File: src/rtl/i2s_tx.sv
// Mono I2S transmitter: one 16-bit sample is sent on both 32-bit channel slots
// of a free-running 64-bclk frame. A one-entry holding register absorbs rate mismatch.
module i2s_tx #(
  parameter int BCLK_HALF = 18
) (
  input  logic        clk,
  input  logic        rst,
  input  logic [15:0] sample_in,
  input  logic        sample_in_valid,
  input  logic        clear_flags,
  output logic        sample_req,
  output logic        underrun,
  output logic        overrun,
  output logic        i2s_bclk,
  output logic        i2s_lrclk,
  output logic        i2s_sdata
);

  localparam int DW = (BCLK_HALF > 1) ? $clog2(BCLK_HALF) : 1;
  localparam logic [DW-1:0] DIV_MAX = DW'(BCLK_HALF - 1);

  logic [DW-1:0] div_cnt_q;
  logic          bclk_q, lrclk_q, sdata_q;
  logic [5:0]    b_q;
  logic [15:0]   hold_q, tx_q;
  logic          new_q, req_q, under_q, over_q;

  logic          tick, fall, load;
  logic [5:0]    b_d;
  logic          lrclk_d, sdata_d;

  always_comb begin
    tick    = (div_cnt_q == DIV_MAX);
    fall    = tick & bclk_q;
    b_d     = b_q + 6'd1;
    load    = fall & (b_d == 6'd63);
    lrclk_d = (b_d >= 6'd31) && (b_d <= 6'd62);
    // Both data windows (0..15, 32..47) have b[4]=0; bit index is 15-b[3:0].
    sdata_d = (b_d[4] == 1'b0) ? tx_q[~b_d[3:0]] : 1'b0;
  end

  always_ff @(posedge clk or posedge rst) begin
    if (rst) begin
      div_cnt_q <= '0;
      bclk_q    <= 1'b0;
      b_q       <= 6'd63;
      lrclk_q   <= 1'b0;
      sdata_q   <= 1'b0;
      hold_q    <= '0;
      new_q     <= 1'b0;
      tx_q      <= '0;
      req_q     <= 1'b0;
      under_q   <= 1'b0;
      over_q    <= 1'b0;
    end else begin
      div_cnt_q <= tick ? '0 : div_cnt_q + DW'(1);
      if (tick) bclk_q <= ~bclk_q;
      if (fall) begin
        b_q     <= b_d;
        lrclk_q <= lrclk_d;
        sdata_q <= sdata_d;
      end
      req_q <= load;
      if (load) tx_q <= hold_q;
      // An incoming sample always lands after a same-cycle load has consumed hold.
      if (sample_in_valid) begin
        hold_q <= sample_in;
        new_q  <= 1'b1;
      end else if (load) begin
        new_q  <= 1'b0;
      end
      if (clear_flags) begin
        under_q <= 1'b0;
        over_q  <= 1'b0;
      end
      if (load && !new_q) under_q <= 1'b1;
      if (sample_in_valid && new_q && !load) over_q <= 1'b1;
    end
  end

  assign sample_req = req_q;
  assign underrun   = under_q;
  assign overrun    = over_q;
  assign i2s_bclk   = bclk_q;
  assign i2s_lrclk  = lrclk_q;
  assign i2s_sdata  = sdata_q;

endmodule

File: config.mk
export PLATFORM = ihp-sg13g2
export DESIGN_NAME = i2s_tx
export DESIGN_NICKNAME = d
export VERILOG_FILES = /design/src/rtl/i2s_tx.sv
export SDC_FILE = /design/constraint.sdc
export NUM_CORES = 1
export LEC_CHECK = 0
export BUFFER_PORTS_ARGS = -buffer_cell sg13g2_buf_4
export CORE_ASPECT_RATIO = 0.75
export CORE_UTILIZATION = 30
export CTS_CLUSTER_DIAMETER = 80
export DETAILED_ROUTE_END_ITERATION = 8
export PLACE_DENSITY = 0.51
export SLEW_MARGIN = 5
export SYNTH_ARGS = -nofsm -noshare
export SYNTH_HDL_FRONTEND = slang
export SYNTH_SLANG_ARGS = --single-unit
File: constraint.sdc
create_clock -name clk -period 1.6 [get_ports clk]
set_clock_uncertainty 0.15 [all_clocks]
set_input_delay 0.16 -clock clk [delete_from_list [all_inputs] [get_ports clk]]
set_output_delay 0.16 -clock clk [all_outputs]
set_load 0.1 [all_outputs]
Word-level counts from Yosys, hierarchy flattened. Cells that the tools add are included.

Multiplexer cells: 9. Reductions and logical operators: 9. $lt $le $gt $ge: 3. Bitwise operators: 4. $add $sub $neg: 2. Equality and inequality tests: 2.

Operator list (count): two-way mux 1 bit (7); adder 6 x 1 -> 6 bit, second input constant (1); equality test 6 bit, second input constant (1); greater-or-equal comparator 6 x 5 -> 1 bit, second input constant (1); less-or-equal comparator 6 bit, second input constant (1); nonzero test 2 bit (3); adder 5 x 1 -> 5 bit, second input constant (1); equality test 5 bit, second input constant (1); less-than comparator 4 x 5 -> 1 bit, second input constant (1); two-way mux 5 bit (1); binary-select mux 1 bit (select 4 bit) (1); logical AND 1 bit (4); NOT 4 bit (1); bitwise AND 1 bit (2); logical NOT 1 bit (2); NOT 1 bit (1).

Bits of input ports: 20. Output and inout bits: 6. Word-level logic and storage cells: 40. Flip-flop bits (word level): 50.

Logic depth before layout (Yosys ltp). Gate-level depths: netlist of the first run.

Depth after elaboration: 6. Gate-level depth with buffers: 8. Mapped depth without buffers: 6.

Worst setup path before layout of the first run. Ideal clock, no wire load.

Path kind: register to register. Start: register bclk_q (netlist: i2s_bclk). End: register tx_q[0]. Data arrival time: 1.192 ns. Cell stages (with the launch flop): 6. Setup slack: 0.136 ns. Library setup time: 0.122 ns. Data required time: 1.328 ns. Buffers on the path: 2. Period minus slack after synthesis: 1.464 ns. Cell sequence: dfrbpq_1 -> nand4_1 -> nor2_2 -> buf_8 -> buf_16 -> mux2_1.

Word-level cells in the longest chain between the ends: 2.

Ends and longest elaborated chain: start: declaration (line 23) `logic bclk_q, lrclk_q, sdata_q;`; start signal: assignment (line 57) `if (tick) bclk_q <= ~bclk_q;`; bitwise AND 1 bit (line 34) `fall = tick & bclk_q;`; bitwise AND 1 bit (line 36) `load = fall & (b_d == 6'd63);`; named net load (line 28) `logic tick, fall, load;`; end signal: assignment (line 64) `if (load) tx_q <= hold_q;`; end: declaration (line 25) `logic [15:0] hold_q, tx_q;`.

The timed path passes the listed nets, and every way through them passes these cells. A chain may end at the register's enable or synchronous reset.

Worst setup path after layout of the first run.
Start: register div_cnt_q[1]. End: register b_q[5].

Word-level cells in the longest chain between the ends: 2.

Ends and longest elaborated chain: start: declaration (line 22) `logic [DW-1:0] div_cnt_q;`; start signal: assignment (line 56) `div_cnt_q <= tick ? '0 : div_cnt_q + DW'(1);`; equality test 5 bit (line 33) `tick = (div_cnt_q == DIV_MAX);`; bitwise AND 1 bit (line 34); end signal: assignment (line 46) `b_q <= 6'd63;`; end signal: assignment (line 59) `b_q <= b_d;`; end: declaration (line 24) `logic [5:0] b_q;`.

No other way between the ends.

==> reports/metrics.yaml, run 1 <==
mappedNetlistArea_um2: 3981
grt_pass1_vias: 1513
most-common-layout-cells: "dfrbpq_1, mux2_1, buf_4"
wirelength_um: 5277
metal3_usage: 0.06603
syn_inst: 167
rsz0062_at_grt: "false"
dr_wl_metal4_um: 13
cts.path.max_buffers: 2
final_common_cell: "dfrbpq_1"
fillCellCount: 808
ys_seq_area_frac: 0.6153
postCtsSetupBuffers: 0
end_kind: "flop"
dieHeight_um: 134.8
period_minus_slack_ps: 1450
drv_cap: 0
worstPathRequired_ps: 1560
r2r_cells: 6
placed_cell_area_um2: 4342
fmax_mhz: 689.5
use_metal2: 0.08067
hpwl_um: 3953
clock_latency_ps: 240
syn_to_final_growth_pct: 20.56
r2r_setup_slack_ps: 150
r2r-end: "b_q[5]"
syn_nets: 187
viasPerCell: 5.731
worstMarginPinSlew_ps: 227.8
r2r_start: "div_cnt_q[1]"
cts_sinks: 50
vias: 1341
clk_pin_slew_ps: 50
dieArea_um2: 22640
dr_wl_metal3_um: 2718
hold_viol: 0
grt_overflow: 0
drive_gt1_frac: 0.1923
root_buffer: "buf_4"
rows: 26
grt_usage: 0.03631
synth.avg_cell_area_um2: 23.84
p_leak_nw: 545.1
nets: 250
initial_core_util: 0.3057
busiest_layer: "Metal2"
n_antenna_cell: 0
drt_drc_violations_left: 0
relSlewSlack: 0.9092
drv_fanout: 0
vdd.ir_drop.worst_uv: 3645
worstSetupStartpointType: "flop"
metal4_usage: 0
cts_inserted_buffers: 9
synth_warnings: 1
grt_max_degree: 9
drtPass1Iterations: 3
postRouteAntennaNets: 0
cp_max_fo: 7
finalCritPeriodShare: 0.9064
min_path_type: "in2async"
synth_cell_type_count: 29
io_buffers: 25
pin_count: 26
setup_tns_ps: 0
grt_antenna_before_repair: 0
status: "finished clean"
gp_congestion: 0.4555
htree_levels: 3
cp.arrival_ps: 1410
grt_pass1_wl_um: 8949
final_max_slew_viol_count: 0
design_area_um2: 4799
drt-metal2-wl_um: 2545
ys_ff_latch: 50
finalSetupViolCount: 0
first_iter_violations: 48
core_um2: 13020
final_core_util: 0.3686
wl_per_cell_um: 22.55
p_per_area_nw_per_um2: 479.0
cts_tree: "built"
die_w_um: 168.0
well_tap_count: 0
crit_type: "reg2reg"
==> where the power goes <==
part | total (mW) | switching (mW) | internal [mW]
combinational | 0.115 | 0.0388 | 0.0767
sequential | 1.70 | 0.0127 | 1.68
clock | 0.486 | 0.268 | 0.218
==> cells in the mapped netlist <==
master / instances / share of area
buf_8: 2 / 0.012
o21ai_1: 8 / 0.018
buf_2: 1 / 0.0023
nand2b_1: 7 / 0.016
nor2_2: 1 / 0.0027
nand4_1: 4 / 0.011
nor4_1: 2 / 0.0055
buf_16: 1 / 0.011
a22oi_1: 2 / 0.0055
buf_4: 1 / 0.0036
xnor2_1: 5 / 0.018
mux2_1: 34 / 0.15
nand2_1: 7 / 0.013
nor3_1: 1 / 0.0023
nand3_1: 3 / 0.0068
a221oi_1: 2 / 0.0073
xor2_1: 4 / 0.015
nor2b_1: 3 / 0.0068
nor4_2: 1 / 0.0055
nand3b_1: 2 / 0.0064
a21oi_1: 3 / 0.0068
nor2_1: 8 / 0.015
a21o_1: 1 / 0.0032
nor3_2: 2 / 0.0082
dfrbpq_1: 50 / 0.62
mux4_1: 1 / 0.0096
buf_1: 4 / 0.0073
inv_1: 6 / 0.0082
or3_1: 1 / 0.0032
==> logic make-up after synthesis <==
logic type	synth area share
and+or+nand+nor	0.1016
muxes	0.1645
buffers and inverters	0.04467
xor gates and xnor gates	0.03282
DFF	0.6153
AOI/OAI and AO/OA	0.04100
==> worst max-delay path by stage <==
stage                     cells after the start   endpoint          from  slack (ps)
after global routing                          6     b_q[5]  div_cnt_q[1]           1
final                                         6     b_q[5]  div_cnt_q[1]         150
after CTS                                     6     b_q[5]  div_cnt_q[1]         140
after floorplan                               5    tx_q[0]      i2s_bclk         140
after global placement                        6  i2s_sdata  div_cnt_q[1]         180
after detailed placement                      6     b_q[5]  div_cnt_q[1]         160
==> final cells by class <==
type                       count  area [um2]  share of cell area
sequential                    50        2449              0.5104
multi-input combinational    102        1354              0.2820
timing repair buffer          61       800.2              0.1667
clock buffer                   9       130.6             0.02722
clock inverter                 6       32.66            0.006805
inverter                       6       32.66            0.006805
==> routing by layer <==
layer | share of wire | vias to the layer above
Metal1 | - | 754
Metal2 | 0.48 | 582
Metal3 | 0.52 | 5
Metal4 | 0.0025 | 0
Metal5 | 0 | -
==> timing repair <==
item                                    4_1_cts  5_1_grt
gates resized for setup                       0        0
endpoints found under the setup margin        0        1
hold buffers                                 18        0
hold endpoints to repair                     18        0
==> worst max-delay path, cell delays in order (launching register included) <==
cell and delay (ps):
dfrbpq_1 240, nor3_2 140, nand4_1 160, buf_1 150, buf_1 170, nor4_1 190, xor2_1 130
==> stage by stage <==
step / hold slack, ps / std cells / setup slack (ps) / power (mW)
after CTS: 82.65 / 234 / 138.7 / 2.326
after global placement: 131.0 / 201 / 184.6 / 1.807
final: 85.56 / 234 / 149.8 / 2.299
after global routing: 86.58 / 234 / 1.048 / 2.381
after floorplan: 91.34 / 167 / 135.8 / 1.764
after detailed placement: 128.8 / 201 / 159.0 / 1.807
==> flip-flops by register name, indices dropped and copies added (netlist names) <==
signal	flops
hold_q	16
tx_q	16
b_q	6
div_cnt_q	5
i2s_bclk	1
i2s_lrclk	1
i2s_sdata	1
new_q	1
overrun	1
sample_req	1
underrun	1
Power figures use the tool's default switching activity.
==> run 2: changes to the inputs <==
Settings changed: CORE_ASPECT_RATIO 0.75 to default, CORE_UTILIZATION 30 to 57, PLACE_DENSITY 0.51 to 0.85.
==> reports/metrics.yaml, run 2 (synthesis gave the netlist of run 1 again) <==
hpwl_um: 4302
cp.arrival_ps: 1440
dr_wl_metal3_um: 2394
cts.path.max_buffers: 2
grt_pass1_wl_um: 10220
p_sw_mw: 0.3251
r2r-end: "b_q[5]"
p_int_mw: 1.984
p_per_area_nw_per_um2: 476.9
nets: 254
syn_to_final_growth_pct: 21.65
final_common_cell: "dfrbpq_1"
clk_pin_slew_ps: 50
crit_type: "reg2reg"
viasPerCell: 6.059
gp_congestion: 0.4944
min_path_type: "in2reg"
wl_per_cell_um: 26.75
vias: 1442
hold_viol: 0
drive_gt1_frac: 0.1807
slowest_delay_ps: 250
root_buffer: "buf_4"
combPwrFrac: 0.055
crit_end: "b_q[5]"
io_buffers: 25
finalCritPeriodShare: 0.9317
vdd.ir_drop.worst_uv: 3294
fmax_mhz: 670.8
worstMarginPinSlew_ps: 245.9
drv_cap: 0
initial_core_util: 0.6039
r2r_start: "div_cnt_q[1]"
crit_slowest_cell: "dfrbpq_1"
grt_antenna_before_repair: 0
p_leak_nw: 150.0
fillCellCount: 257
pin_count: 26
grt_overflow: 0
status: "finished clean"
cts_inserted_buffers: 9
finalSetupViolCount: 0
cts_sinks: 50
grt_max_degree: 9
r2r_setup_slack_ps: 110
reg_top3: "hold_q x16, tx_q x16, b_q x6"
cts_tree: "built"
design_area_um2: 4843
drv_fanout: 0
placed_cell_area_um2: 4351
period_minus_slack_ps: 1491
drtPass1Iterations: 4
most-common-layout-cells: "dfrbpq_1, mux2_1, buf_4"
dieArea_um2: 14060
finalPower_mw: 2.310
dr_wl_metal4_um: 213
drt_drc_violations_left: 0
n_antenna_cell: 0
p_clk_frac: 0.209
swShare: 0.1408
dieHeight_um: 118.6
setup_tns_ps: 0
p_seq_frac: 0.736
grt_usage: 0.06678
r2r_cells: 6
cp_max_fo: 7
core_um2: 6592
rows: 21
wirelength_um: 6367
drt-metal2-wl_um: 3760
end_kind: "flop"
well_tap_count: 0
crit_path_cell_trace: "nor3_2, nand4_1, buf_2, buf_1, nor4_1, xor2_1"
die_w_um: 118.6
final_max_slew_viol_count: 0
grt_pass1_vias: 1540
worstPathRequired_ps: 1550
htree_levels: 3
postRouteAntennaNets: 0
rsz0062_at_grt: "false"
clock_latency_ps: 230
first_iter_violations: 61
relSlewSlack: 0.9019
worstSetupStartpointType: "flop"
worstSetupStartpoint: "div_cnt_q[1]"
[run 2: cell types whose count changed in the layout (fill, tap and decap cells not counted)]
| cell | change |
|---|---|
| buf_1 | +4 |
| buf_2 | -2 |
| dlygate4sd3_1 | +2 |
[run 2: metrics by stage]
step | utilization | hold WS [ps] | cells | worst slack (ps)
global route | 0.7347 | 22.42 | 238 | 23.87
CTS | 0.7344 | 4.286 | 238 | 96.24
detailed placement | 0.6601 | 128.8 | 203 | 120.1
global placement | 0.6601 | 124.1 | 203 | 211.9
finish | 0.7347 | 29.59 | 238 | 109.3
floorplan | - | 91.34 | 167 | 135.8
[run 2: worst min path at each step]
stage / to / from / depth (start not counted) / slack, ps
6_report: hold_q[8] / sample_in_valid / 2 / 30
5_1_grt: hold_q[8] / sample_in_valid / 2 / 20
4_1_cts: hold_q[8] / sample_in_valid / 2 / 4
3_5_place_dp: tx_q[11] / hold_q[11] / 2 / 130
3_3_place_gp: i2s_lrclk / i2s_lrclk / 2 / 120
2_1_floorplan: underrun / clear_flags / 1 / 90
[run 2: per-layer routing]
metal   GRT usage  vias to the layer above  share of wire
Metal5          0                        -              0
Metal4   0.001355                        0          0.033
Metal3    0.08929                       38           0.38
Metal2     0.1897                      644           0.59
Metal1          -                      760              -
[run 2: worst max-delay path, delay by kind of cell (launching register included)]
family | cells | cell delay (ps)
xor gates and xnor gates | 1 | 140
and+or+nand+nor | 3 | 530
buffers and inverters | 2 | 300
DFF | 1 | 250
[run 2: area by class of cell]
type	instances	area, um2	share of cell area
repair buffers	65	843.7	0.1742
clock inverters	6	32.66	0.006744
inverters	6	32.66	0.006744
multi-input cells	102	1354	0.2795
flip-flops and latches	50	2449	0.5058
clock buffers	9	130.6	0.02698
[run 2: timing repair]
| item | CTS | global route |
|---|---|---|
| setup endpoints to repair | 0 | 1 |
| endpoints found under the hold margin | 18 | 0 |
| hold buffers | 20 | 0 |
| resized for setup | 0 | 1 |
| setup buffers | 0 | 0 |
[run 2: power by group through the flow]
stage	clock network, mW	logic (mW)	registers [mW]
global placement	0	0.0851	1.72
detailed placement	0	0.0893	1.72
CTS	0.490	0.124	1.70
global route	0.534	0.135	1.70
finish	0.483	0.127	1.70
floorplan	0	0.0431	1.72
